File: config.mk
export PLATFORM = asap7
export DESIGN_NAME = serializer_param
export DESIGN_NICKNAME = d
export VERILOG_FILES = /design/src/rtl/serializer_param.sv
export SDC_FILE = /design/constraint.sdc
export NUM_CORES = 1
export LEC_CHECK = 0
export BUFFER_PORTS_ARGS = -buffer_cell BUFx2_ASAP7_75t_R
export CAP_MARGIN = 20
export CORE_MARGIN = 3
export CORE_UTILIZATION = 35
export CORNER = WC
export DETAILED_ROUTE_END_ITERATION = 8
export HOLD_SLACK_MARGIN = 10.0
export PLACE_DENSITY = 0.61
export REMOVE_ABC_BUFFERS = 1
export SYNTH_ARGS = -nofsm -noshare
export SYNTH_HDL_FRONTEND = slang
export SYNTH_SLANG_ARGS = --single-unit
File: constraint.sdc
# times in ps, capacitances in fF
create_clock -name CLK -period 390 [get_ports CLK]
set_input_delay 78 -clock CLK [delete_from_list [all_inputs] [get_ports CLK]]
set_output_delay 78 -clock CLK [all_outputs]
set_load 3 [all_outputs]
File: src/rtl/serializer_param.sv
// -----------------------------------------------------------------------------
// serializer_param
// Parameterised parallel-to-serial converter for the UART transmit path.
// A DATA_WIDTH word is accepted through a valid/ready handshake and emitted
// one bit per serial_enable cycle, LSB- or MSB-first. The block stalls cleanly
// when serial_enable is low and accepts a new word in the cycle the last bit
// is consumed, so back-to-back words have no idle gap.
//
// Optional feature macro: SERIALIZER_PARITY_EN
//   When defined, adds parameter PAR_ODD and output par_bit. par_bit is the
//   parity of the last loaded word (even, or odd when PAR_ODD=1). It is
//   captured on every load and held until the next load.
//
// Parameters:
//   DATA_WIDTH  word width in bits (2..32)
//   MSB_FIRST   0 = LSB transmitted first, 1 = MSB transmitted first
//   PAR_ODD     (SERIALIZER_PARITY_EN only) 0 = even parity, 1 = odd parity
//
// Ports:
//   CLK            clock, rising edge
//   RST            synchronous reset, active-high
//   P_DATA         parallel word, sampled only on an accepted load
//   Data_valid     load request
//   ser_ready      block can accept a word this cycle
//   serial_enable  consume current bit this cycle
//   serial_Data    current serial bit (0 when idle)
//   serial_busy    a word is loaded and not yet fully consumed
//   serial_done    single-cycle pulse: last bit consumed this cycle
//   par_bit        (SERIALIZER_PARITY_EN only) parity of the loaded word
// -----------------------------------------------------------------------------
module serializer_param #(
  parameter int DATA_WIDTH = 8,
  parameter bit MSB_FIRST  = 1'b0
`ifdef SERIALIZER_PARITY_EN
  ,
  parameter bit PAR_ODD    = 1'b0
`endif
) (
  input  logic                  CLK,
  input  logic                  RST,
  input  logic [DATA_WIDTH-1:0] P_DATA,
  input  logic                  Data_valid,
  output logic                  ser_ready,
  input  logic                  serial_enable,
  output logic                  serial_Data,
  output logic                  serial_busy,
  output logic                  serial_done
`ifdef SERIALIZER_PARITY_EN
  ,
  output logic                  par_bit
`endif
);

  localparam int CNT_W = (DATA_WIDTH > 1) ? $clog2(DATA_WIDTH) : 1;
  localparam logic [CNT_W-1:0] LAST_CNT = CNT_W'(DATA_WIDTH - 1);
  localparam logic [CNT_W-1:0] CNT_ONE  = CNT_W'(1);

  typedef enum logic [0:0] {
    IDLE  = 1'b0,
    SHIFT = 1'b1
  } state_t;

  state_t                  state_r;
  state_t                  state_nxt_s;
  logic [DATA_WIDTH-1:0]   shift_r;
  logic [DATA_WIDTH-1:0]   shift_nxt_s;
  logic [CNT_W-1:0]        bit_cnt_r;
  logic [CNT_W-1:0]        bit_cnt_nxt_s;
  logic                    done_s;
  logic                    ready_s;
  logic                    load_s;

  // Move the next bit to the output end, zero-filling the vacated position.
  function automatic logic [DATA_WIDTH-1:0] shift_step(input logic [DATA_WIDTH-1:0] v);
    logic [DATA_WIDTH-1:0] r;
    if (MSB_FIRST) begin
      r = {v[DATA_WIDTH-2:0], 1'b0};
    end else begin
      r = {1'b0, v[DATA_WIDTH-1:1]};
    end
    return r;
  endfunction

  // Handshake terms: a word completes when its last bit is consumed, and the
  // block is ready either when idle or in that completing cycle.
  always_comb begin
    done_s  = 1'b0;
    ready_s = 1'b0;
    load_s  = 1'b0;
    if (state_r == SHIFT) begin
      done_s = serial_enable && (bit_cnt_r == LAST_CNT);
    end else begin
      done_s = 1'b0;
    end
    ready_s = (state_r == IDLE) || done_s;
    load_s  = Data_valid && ready_s;
  end

  // Next-state, shift register and bit counter update.
  always_comb begin
    state_nxt_s   = state_r;
    shift_nxt_s   = shift_r;
    bit_cnt_nxt_s = bit_cnt_r;
    if (load_s) begin
      // Covers both a load from IDLE and a back-to-back load on the done cycle.
      state_nxt_s   = SHIFT;
      shift_nxt_s   = P_DATA;
      bit_cnt_nxt_s = {CNT_W{1'b0}};
    end else begin
      case (state_r)
        IDLE: begin
          state_nxt_s   = IDLE;
          shift_nxt_s   = shift_r;
          bit_cnt_nxt_s = bit_cnt_r;
        end
        SHIFT: begin
          if (done_s) begin
            state_nxt_s   = IDLE;
            shift_nxt_s   = {DATA_WIDTH{1'b0}};
            bit_cnt_nxt_s = {CNT_W{1'b0}};
          end else if (serial_enable) begin
            shift_nxt_s   = shift_step(shift_r);
            bit_cnt_nxt_s = bit_cnt_r + CNT_ONE;
          end else begin
            // Stall: hold everything so serial_Data stays stable.
            shift_nxt_s   = shift_r;
            bit_cnt_nxt_s = bit_cnt_r;
          end
        end
        default: begin
          state_nxt_s   = IDLE;
          shift_nxt_s   = {DATA_WIDTH{1'b0}};
          bit_cnt_nxt_s = {CNT_W{1'b0}};
        end
      endcase
    end
  end

  // State, shift register and counter registers with synchronous reset.
  always_ff @(posedge CLK) begin
    if (RST) begin
      state_r   <= IDLE;
      shift_r   <= {DATA_WIDTH{1'b0}};
      bit_cnt_r <= {CNT_W{1'b0}};
    end else begin
      state_r   <= state_nxt_s;
      shift_r   <= shift_nxt_s;
      bit_cnt_r <= bit_cnt_nxt_s;
    end
  end

  // Output decode: the serial bit is forced low while idle.
  always_comb begin
    serial_Data = 1'b0;
    if (state_r == SHIFT) begin
      if (MSB_FIRST) begin
        serial_Data = shift_r[DATA_WIDTH-1];
      end else begin
        serial_Data = shift_r[0];
      end
    end else begin
      serial_Data = 1'b0;
    end
  end

  assign serial_busy = (state_r == SHIFT);
  assign serial_done = done_s;
  assign ser_ready   = ready_s;

`ifdef SERIALIZER_PARITY_EN
  logic par_r;

  // Parity of a word, inverted for odd parity.
  function automatic logic calc_parity(input logic [DATA_WIDTH-1:0] d);
    return (^d) ^ PAR_ODD;
  endfunction

  // Capture parity on each accepted load; it then holds for the whole word.
  always_ff @(posedge CLK) begin
    if (RST) begin
      par_r <= 1'b0;
    end else if (load_s) begin
      par_r <= calc_parity(P_DATA);
    end else begin
      par_r <= par_r;
    end
  end

  assign par_bit = par_r;
`endif

endmodule

==> summary.md, run 1 <==
| Metric | Value |
|---|---|
| Required time of the critical path | 312 ps |
| Startpoint types | flop |
| Setup Skew | 4.74 ps |
| Buffers added on ports | 15 |
| Ranking of synthesized cells by area | DFFHQNx1, AOI221x1, AOI211x1, AND3x1, OR3x1 |
| FMAX | 2630 MHz |
| Clock transition at the registers of the reported paths | 36 ps |
| Status | completed |
| Reg2Reg Launch Point | bit_cnt_r[1] |
| Grt ovf | 0 |
| Syn. warnings | 1 |
| Syn Std Cell Area | 10.5 um^2 |
| Area after DPL | 12.4 um^2 |
| DRT antenna net count | 0 |
| Num CTS Buffers | 3 |
| Crit path from | serial_busy |
| Drt wl/cell | 1.71 um |
| Clock latency on the worst-skew pair | 62 ps |
| Routed WL | 231 um |
| R2R cell count | 5 |
| Count of cell types in the netlist | 20 |
| GRT Total Usage | 2.12% |
| Routability congestion estimate | 0.462 |
| FP Rows | 19 |
| Leak Pwr | 138 nW |
| Number of nets in the layout | 110 |
| FILL cells | 142 |
| Top cell type's share of synthesized area | 33.2% |
| Pre-CTS setup slack | 42.6 ps |
| Die height | 11.5 um |
| Initial DRC Count | 20 |
| Worst vdd ir | 0.00214 V |
| Crit share post-route | 97.6% |
| # DRC | 0 |
| Placed wire-length estimate | 169 um |
| Yosys top cell by area | DFFHQNx1 |
| Final hold vios | 0 |
| Clk buf depth | 2 |
| Root Driver | BUFx2 |
| Vias in the first global route | 727 |
| M4 wire length | 31 um |
| Gate Count Post-Synth | 74 |
| Max Cap Violations | 0 |
| Routed wl M3 | 86 um |
| CTS HTree Levels | 1 |
| Synthesis-stage register bit count | 12 |
| # setup viols final | 0 |
| Num ports | 16 |
| Min-Delay Path Class | in -> reg |
| Via count | 805 |
| DIE AREA | 132 um^2 |
| Placed insts | 124 |
| Fin. max-slew vios | 0 |
| Crit-path cells | INVx2, AND4x2, BUFx3 |
| Worst EP arrival | 303 ps |
| Die Width | 11.5 um |
| Routed M2 length | 100 um |
| Max FO, Critical Path | 7 |
| Crit Path Class | reg -> out |
| CP endpoint | serial_done |
| Avg Inst Size Synth | 0.142 um^2 |
| Hold-fix buffers, CTS | 0 |
| Worst Slack Setup Final | 9.38 ps |
| Total negative slack | 0 ps |
| Largest net degree at the start of global routing | 16 |
| PD cells | 5040 nW/um^2 |
| CP max stage cell | DFFHQNx1 |
| Slew @ Worst Pin | 118 ps |
| CTS tree | done |
| Critical register-to-register path endpoint | shift_r[1] |
| TritonRoute pass-1 iters | 2 |
| Ant. Diodes | 0 |
| Fin crit period | 381 ps |
| Register area share after synthesis | 33.2% |
| Max incr delay on CP | 104 ps |
| Design area | 13.3 um^2 |
| Post-layout power | 0.0671 mW |
| Crit end category | primary output |
| CTS sink cnt | 12 |
| Mean number of vias per cell | 5.96 |
| Slew HR | 63.0% |
| Initial core utilization | 37.6% |
| Reg2Reg Setup Slack | 37 ps |
| Core ar. | 28.0 um^2 |
| Share of layout cells above drive strength 1 | 41.2% |
| First-pass GRT wire length | 363 um |
| Non-filler cells, final | 135 |
| Area Overhead vs Synth | 26.5% |
## metal layers
metal  global-route usage [%]  vias up  part of all wire [%]
M1                          -      322                     -
M2                       4.83      437                    43
M3                       3.02       37                    37
M4                       1.93        9                    13
M5                      0.780        0                   5.6
M6                          0        0                     0
M7                          0        -                     0
## placed cells by master (no fill, tap or decap), types with 2 or more instances in the layout
| master | n |
|---|---|
| BUFx2 | 27 |
| DFFHQNx1 | 12 |
| AOI211x1 | 8 |
| OR3x1 | 8 |
| AND3x1 | 7 |
| AOI221x1 | 7 |
| INVx1 | 5 |
| OR2x2 | 3 |
| AND4x1 | 3 |
| NOR2x1 | 2 |
| AOI21x1 | 2 |
| OAI21x1 | 2 |
## cell usage after synthesis
cell type,count
AND3x1,8
NAND2x1,1
BUFx3,1
OAI21x1,2
OA21x2,1
BUFx6f,2
AND2x4,1
OA211x2,1
INVx1,5
DFFHQNx1,12
INVx2,1
OR3x1,8
AND4x1,4
AND2x2,1
NOR2x1,2
BUFx2,4
AOI211x1,8
AOI21x1,2
AOI221x1,7
OR2x2,3
## through the flow
stage / hold slack [ps] / utilization, %
global placement: 86.1 / 44.4
global route: 53.9 / 47.6
floorplan: 69.3 / -
finish: 53.6 / 47.6
CTS: 55.4 / 46.5
detailed placement: 85.5 / 44.4
## worst min-delay path by stage
stage / from / endpoint / depth (start not counted)
global route: RST / serial_busy / 2
detailed placement: bit_cnt_r[2] / bit_cnt_r[2] / 1
finish: RST / serial_busy / 2
floorplan: RST / serial_busy / 1
CTS: RST / serial_busy / 2
global placement: bit_cnt_r[2] / bit_cnt_r[2] / 1
## cell families (layout without fill, tap and decap cells)
logic type / Yosys count / in the layout / synth area share, %
AND/OR/NAND/NOR: 28 / 28 / 24.4
AO/OA/AOI/OAI: 21 / 21 / 33.4
buffers and inverters: 13 / 36 / 9.00
flip-flops: 12 / 12 / 33.2
## flip-flops by register name, indices dropped and copies added, names as in the netlist
name and cells:
serial_busy 1, shift_r 8, bit_cnt_r 3
## critical path: cells and delay by family, from the launching register on
family | cells | cell delay [ps]
buffers and inverters | 2 | 68
DFF | 1 | 104
and+or+nand+nor | 1 | 68
## cell type report
cell class                 instances  area [um^2]  share of cell area [%]
clock buffer                       4        0.335                    2.52
inverter                           6        0.277                    2.08
multi-input combinational         49         6.11                    45.9
sequential                        12         3.50                    26.3
tap                               38         1.11                    8.32
timing repair buffer              26         1.98                    14.9
## where the power goes
part           internal (mW)  switching, mW
Sequential            0.0312        0.00143
Combinational        0.00663        0.00775
Clock                0.00977         0.0101
Total                 0.0476         0.0193
## what timing repair did
item                                    in CTS  in global routing
setup buffers                                3                  4
pin swaps                                    1                  2
resized for setup                            2                  1
hold endpoints to repair                     0                  0
endpoints found under the setup margin       2                  2
(Power assumes the default switching activity.)
==> run 2: changes to the inputs <==
- GPL_TIMING_DRIVEN: unset -> 0
- REMOVE_ABC_BUFFERS: 1 -> unset
==> summary.md, run 2 (same netlist as run 1, synthesis figures left out) <==
| Metric | Value |
|---|---|
| Mean number of vias per cell | 5.93 (was 5.96) |
| Startpoint types | flop (unchanged) |
| FP Rows | 19 (unchanged) |
| Reg2Reg Setup Slack | 27 ps (was 37 ps) |
| Share of layout cells above drive strength 1 | 41.4% (was 41.2%) |
| Post-layout power | 0.0633 mW (was 0.0671 mW) |
| CTS sink cnt | 12 (unchanged) |
| Grt ovf | 0 (unchanged) |
| Core ar. | 28.0 um^2 (unchanged) |
| CP max stage cell | DFFHQNx1 (unchanged) |
| PD cells | 4650 nW/um^2 (was 5040 nW/um^2) |
| TritonRoute pass-1 iters | 2 (unchanged) |
| Pre-CTS setup slack | 36.8 ps (was 42.6 ps) |
| Slew @ Worst Pin | 94.8 ps (was 118 ps) |
| # setup viols final | 0 (unchanged) |
| Setup Skew | 4.34 ps (was 4.74 ps) |
| Placed insts | 126 (was 124) |
| Max Cap Violations | 0 (unchanged) |
| FMAX | 2620 MHz (was 2630 MHz) |
| Num CTS Buffers | 3 (unchanged) |
| Max FO, Critical Path | 9 (was 7) |
| Via count | 812 (was 805) |
| # DRC | 0 (unchanged) |
| Hold Crit Endpoint | serial_busy (unchanged) |
| Leak Pwr | 149 nW (was 138 nW) |
| Buffers added on ports | 14 (was 15) |
| Worst vdd ir | 0.00247 V (was 0.00214 V) |
| Hold Path Depth | 2 (unchanged) |
| CTS tree | done (unchanged) |
| Clk buf depth | 2 (unchanged) |
| Vias in the first global route | 766 (was 727) |
| Required time of the critical path | 312 ps (about the same) |
| Multi-input logic area | 6.09 um^2 (was 6.11 um^2) |
| FILL cells | 152 (was 142) |
| Synth Net Count | 86 |
| Clock transition at the registers of the reported paths | 35 ps (was 36 ps) |
| Die Width | 11.5 um (unchanged) |
| Post-layout util | 48.7% (was 47.6%) |
| CP bufs+invs | 2 (unchanged) |
| Die height | 11.5 um (unchanged) |
| Area after DPL | 12.7 um^2 (was 12.4 um^2) |
| Ant. Diodes | 0 (unchanged) |
| Routability congestion estimate | 0.450 (was 0.462) |
| Area Overhead vs Synth | 29.4% (was 26.5%) |
| Most common cell after layout, fill and taps aside | BUFx2 (unchanged) |
| Critical register-to-register path endpoint | shift_r[3] (was shift_r[1]) |
| Initial DRC Count | 10 (was 20) |
| Non-filler cells, final | 137 (was 135) |
| Largest Register | shift_r (unchanged) |
| DRT antenna net count | 0 (unchanged) |
| Number of nets in the layout | 113 (was 110) |
| Final hold vios | 0 (unchanged) |
| Root Driver | BUFx2 (unchanged) |
| Flip-flop count of the largest register after layout | 8 (unchanged) |
| CTS HTree Levels | 1 (unchanged) |
| DIE AREA | 132 um^2 (unchanged) |
| Slew HR | 70.4% (was 63.0%) |
| Max incr delay on CP | 89 ps (was 104 ps) |
| Register area | 3.50 um^2 (unchanged) |
| Min-delay src | RST (unchanged) |
| Reg2Reg Launch Point | serial_busy (was bit_cnt_r[1]) |
| Crit end category | primary output (unchanged) |
| Fin. max-slew vios | 0 (unchanged) |
| Drt wl/cell | 1.74 um (was 1.71 um) |
| WHS | 57.3 ps (was 53.6 ps) |
| Design area | 13.6 um^2 (was 13.3 um^2) |
| Crit share post-route | 97.8% (was 97.6%) |
| Total negative slack | 0 ps (unchanged) |
| Crit-path cells | NOR2x1, AND4x1, BUFx6f, BUFx3 (was INVx2, AND4x2, BUFx3) |
| GRT Total Usage | 2.21% (was 2.12%) |
| Fin crit period | 381 ps (about the same) |
| Worst Slack Setup Final | 8.68 ps (was 9.38 ps) |
| R2R cell count | 6 (was 5) |
| Routed WL | 239 um (was 231 um) |
| Num ports | 16 (unchanged) |
| Clock latency on the worst-skew pair | 61 ps (was 62 ps) |
| Status | completed (unchanged) |
| Largest net degree at the start of global routing | 11 (was 16) |
| Placed wire-length estimate | 175 um (was 169 um) |
| Top cell family by delay on the critical path | flip-flops (unchanged) |
| Crit Path Class | reg -> out (unchanged) |
| First-pass GRT wire length | 368 um (was 363 um) |
| Min-Delay Path Class | in -> reg (unchanged) |
| Commonest cells after routing, fill and taps aside | BUFx2, DFFHQNx1, AOI211x1, OR3x1 (unchanged) |
| Worst EP arrival | 303 ps (about the same) |
| Initial core utilization | 37.6% (unchanged) |
run 2: timing repair:
action | 4_1_cts | 5_1_grt
gates resized for setup | 4 | 1
setup buffers | 8 | 1
pin swaps | 2 | 0
setup endpoints to repair | 3 | 1
cloned | 0 | 0
hold buffers | 0 | 0
run 2: per-layer routing:
metal / vias to the layer above / share of wire (%) / wire length (um) / global-route usage [%]
M4: 10 / 14 / 34 / 2.17
M7: - / 0 / 0 / 0
M6: 0 / 0 / 0 / 0
M3: 43 / 41 / 99 / 3.38
M5: 0 / 4.2 / 10 / 0.840
M2: 432 / 40 / 95 / 4.63
M1: 327 / - / - / -
run 2: area by class of cell:
type | count | share of cell area [%]
sequential | 12 | 25.7
tap | 38 | 8.14
timing repair buffer | 23 | 13.0
buffer | 6 | 4.82
inverter | 6 | 2.03
multi-input combinational | 49 | 44.8
clock buffer | 3 | 1.61
run 2: worst max-delay path by stage:
stage | from | endpoint | cells after the start
floorplan | serial_busy | shift_r[3] | 5
global placement | bit_cnt_r[0] | ser_ready | 5
detailed placement | bit_cnt_r[0] | ser_ready | 5
CTS | bit_cnt_r[0] | serial_done | 4
global route | serial_busy | serial_done | 4
finish | bit_cnt_r[1] | serial_done | 4
run 2: power by group:
group	internal (mW)	switching [mW]	leakage, nW
registers	0.0313	0.00143	32.8
logic	0.00718	0.00789	114
clock network	0.00617	0.00917	2.83
==> run 3: changes to the inputs <==
==> constraint.sdc (replaced) <==
# times in ps, capacitances in fF
create_clock -name CLK -period 390 [get_ports CLK]
set_input_delay 19.5 -clock CLK [delete_from_list [all_inputs] [get_ports CLK]]
set_output_delay 19.5 -clock CLK [all_outputs]
set_load 3 [all_outputs]
==> summary.md, run 3 (same netlist as run 1, synthesis figures left out) <==
| Metric | Value |
|---|---|
| GRT Total Usage | 2.16% (was 2.21%) |
| Reg2Reg Launch Point | serial_busy (unchanged) |
| Critical register-to-register path endpoint | shift_r[4] (was shift_r[3]) |
| Grt ovf | 0 (unchanged) |
| Required time of the critical path | 371 ps (was 312 ps) |
| DIE AREA | 132 um^2 (unchanged) |
| Leak Pwr | 137 nW (was 149 nW) |
| Initial DRC Count | 0 (was 10) |
| Crit Path Class | reg -> out (unchanged) |
| Share of layout cells above drive strength 1 | 40.4% (was 41.4%) |
| First-pass GRT wire length | 360 um (was 368 um) |
| Vias in the first global route | 754 (was 766) |
| RSZ-0062 raised after global routing | no |
| CTS tree | done (unchanged) |
| Die height | 11.5 um (unchanged) |
| Commonest cells after routing, fill and taps aside | BUFx2, DFFHQNx1, AND3x1, AOI211x1, OR3x1 (was BUFx2, DFFHQNx1, AOI211x1, OR3x1) |
| Via count | 814 (was 812) |
| Crit path from | bit_cnt_r[0] (was bit_cnt_r[1]) |
| TritonRoute pass-1 iters | 1 (was 2) |
| Routed wl M3 | 95 um (was 99 um) |
| Initial core utilization | 37.6% (unchanged) |
| Crit share post-route | 94.6% (was 97.8%) |
| # setup viols final | 0 (unchanged) |
| Worst vdd ir | 0.00249 V (was 0.00247 V) |
| CTS HTree Levels | 1 (unchanged) |
| Setup Skew | 4.09 ps (was 4.34 ps) |
| Root Driver | BUFx2 (unchanged) |
| Status | completed (unchanged) |
| Reg2Reg Setup Slack | 41 ps (was 27 ps) |
| DRT antenna net count | 0 (unchanged) |
| R2R cell count | 5 (was 6) |
| Slew HR | 69.9% (was 70.4%) |
| Fin. max-slew vios | 0 (unchanged) |
| Flip-flop count of the largest register after layout | 8 (unchanged) |
| Mean number of vias per cell | 5.94 (was 5.93) |
| Fin crit period | 369 ps (was 381 ps) |
| Placed wire-length estimate | 175 um (unchanged) |
| Synth Net Count | 86 (unchanged) |
| Largest net degree at the start of global routing | 11 (unchanged) |
| Post-layout power | 0.0636 mW (was 0.0633 mW) |
| # DRC | 0 (unchanged) |
| Number of nets in the layout | 113 (unchanged) |
| Worst EP arrival | 349 ps (was 303 ps) |
| Routed M2 length | 99 um (was 95 um) |
| Buffers added on ports | 14 (unchanged) |
| Routed WL | 236 um (was 239 um) |
| Clock latency on the worst-skew pair | 60 ps (was 61 ps) |
| Crit end category | primary output (unchanged) |
| Startpoint types | flop (unchanged) |
| Clk buf depth | 2 (unchanged) |
| Die Width | 11.5 um (unchanged) |
| WHS | 21.3 ps (was 57.3 ps) |
| Drt wl/cell | 1.72 um (was 1.74 um) |
| Max Cap Violations | 0 (unchanged) |
| Min-Delay Path Class | in -> reg (unchanged) |
| PD cells | 4730 nW/um^2 (was 4650 nW/um^2) |
| Routability congestion estimate | 0.450 (unchanged) |
| Number of gates resized after CTS | 0 (was 4) |
| Largest Register | shift_r (unchanged) |
| Setup Fix Bufs, Post-CTS | 0 (was 8) |
| CP endpoint | ser_ready (was serial_done) |
| M4 wire length | 30 um (was 34 um) |
| Clock transition at the registers of the reported paths | 35 ps (about the same) |
| Area Overhead vs Synth | 27.8% (was 29.4%) |
| Final hold vios | 0 (unchanged) |
| Num ports | 16 (unchanged) |
| CTS sink cnt | 12 (unchanged) |
| FP Rows | 19 (unchanged) |
| Max Used Layer | M5 (unchanged) |
| Core ar. | 28.0 um^2 (unchanged) |
| Num CTS Buffers | 3 (unchanged) |
| Max FO, Critical Path | 3 (was 9) |
| Slew @ Worst Pin | 96.3 ps (was 94.8 ps) |
| FMAX | 2710 MHz (was 2620 MHz) |
| Total negative slack | 0 ps (unchanged) |
| Most common cell after layout, fill and taps aside | BUFx2 (unchanged) |
| Ant. Diodes | 0 (unchanged) |
==> run 3: cell count changes in the layout (fill, tap and decap cells not counted) <==
cell / previous run / this run
BUFx2: 27 / 29
BUFx6f: 4 / 2
AND3x1: 7 / 8
AND3x2: 1 / 0
==> run 3: metal layers <==
metal / GRT usage [%] / up-vias
M1: - / 327
M2: 4.53 / 439
M3: 3.20 / 36
M4: 2.08 / 12
M5: 0.990 / 0
M6: 0 / 0
M7: 0 / -
==> run 3: cell type report <==
type / instances / area, um^2
Inverter: 6 / 0.277
Multi-Input combinational cell: 49 / 6.08
Timing Repair Buffer: 22 / 1.60
Clock buffer: 3 / 0.219
Buffer: 7 / 0.671
Fill cell: 146 / 14.5
Tap cell: 38 / 1.11
Sequential cell: 12 / 3.50
==> run 3: how the worst min path moves through the flow <==
stage / start / to / cells past startpoint
floorplan: P_DATA[0] / shift_r[0] / 2
global placement: RST / serial_busy / 2
detailed placement: RST / serial_busy / 2
CTS: RST / serial_busy / 3
global route: RST / serial_busy / 3
finish: RST / serial_busy / 3
==> run 3: what timing repair did <==
action,4_1_cts,5_1_grt
hold buffers,8,0
endpoints found under the hold margin,9,0
setup endpoints to repair,0,0
==> run 3: worst max-delay path: stages, from the launching register on <==
cell	delay [ps]
DFFHQNx1	101
NOR2x1	33
AND3x1	54
OR2x2	36
BUFx2	28
BUFx2	35
==> run 3: per-stage QoR <==
stage                     worst slack, ps  cell area, um^2  util [%]  cells
after CTS                            20.4             13.5      48.1    137
after floorplan                      73.6             10.5         -     74
after global routing                 11.8             13.5      48.1    137
after global placement               47.3             12.7      45.2    126
final                                21.2             13.5      48.1    137
after detailed placement             46.6             12.7      45.2    126
==> run 3: where the power goes <==
| part | total, mW | leakage [nW] | switching (mW) | internal [mW] |
|---|---|---|---|---|
| Combinational | 0.0152 | 102 | 0.00780 | 0.00731 |
| Sequential | 0.0330 | 32.8 | 0.00164 | 0.0313 |
| Clock | 0.0154 | 2.83 | 0.00927 | 0.00618 |
| Total | 0.0636 | 137 | 0.0187 | 0.0448 |
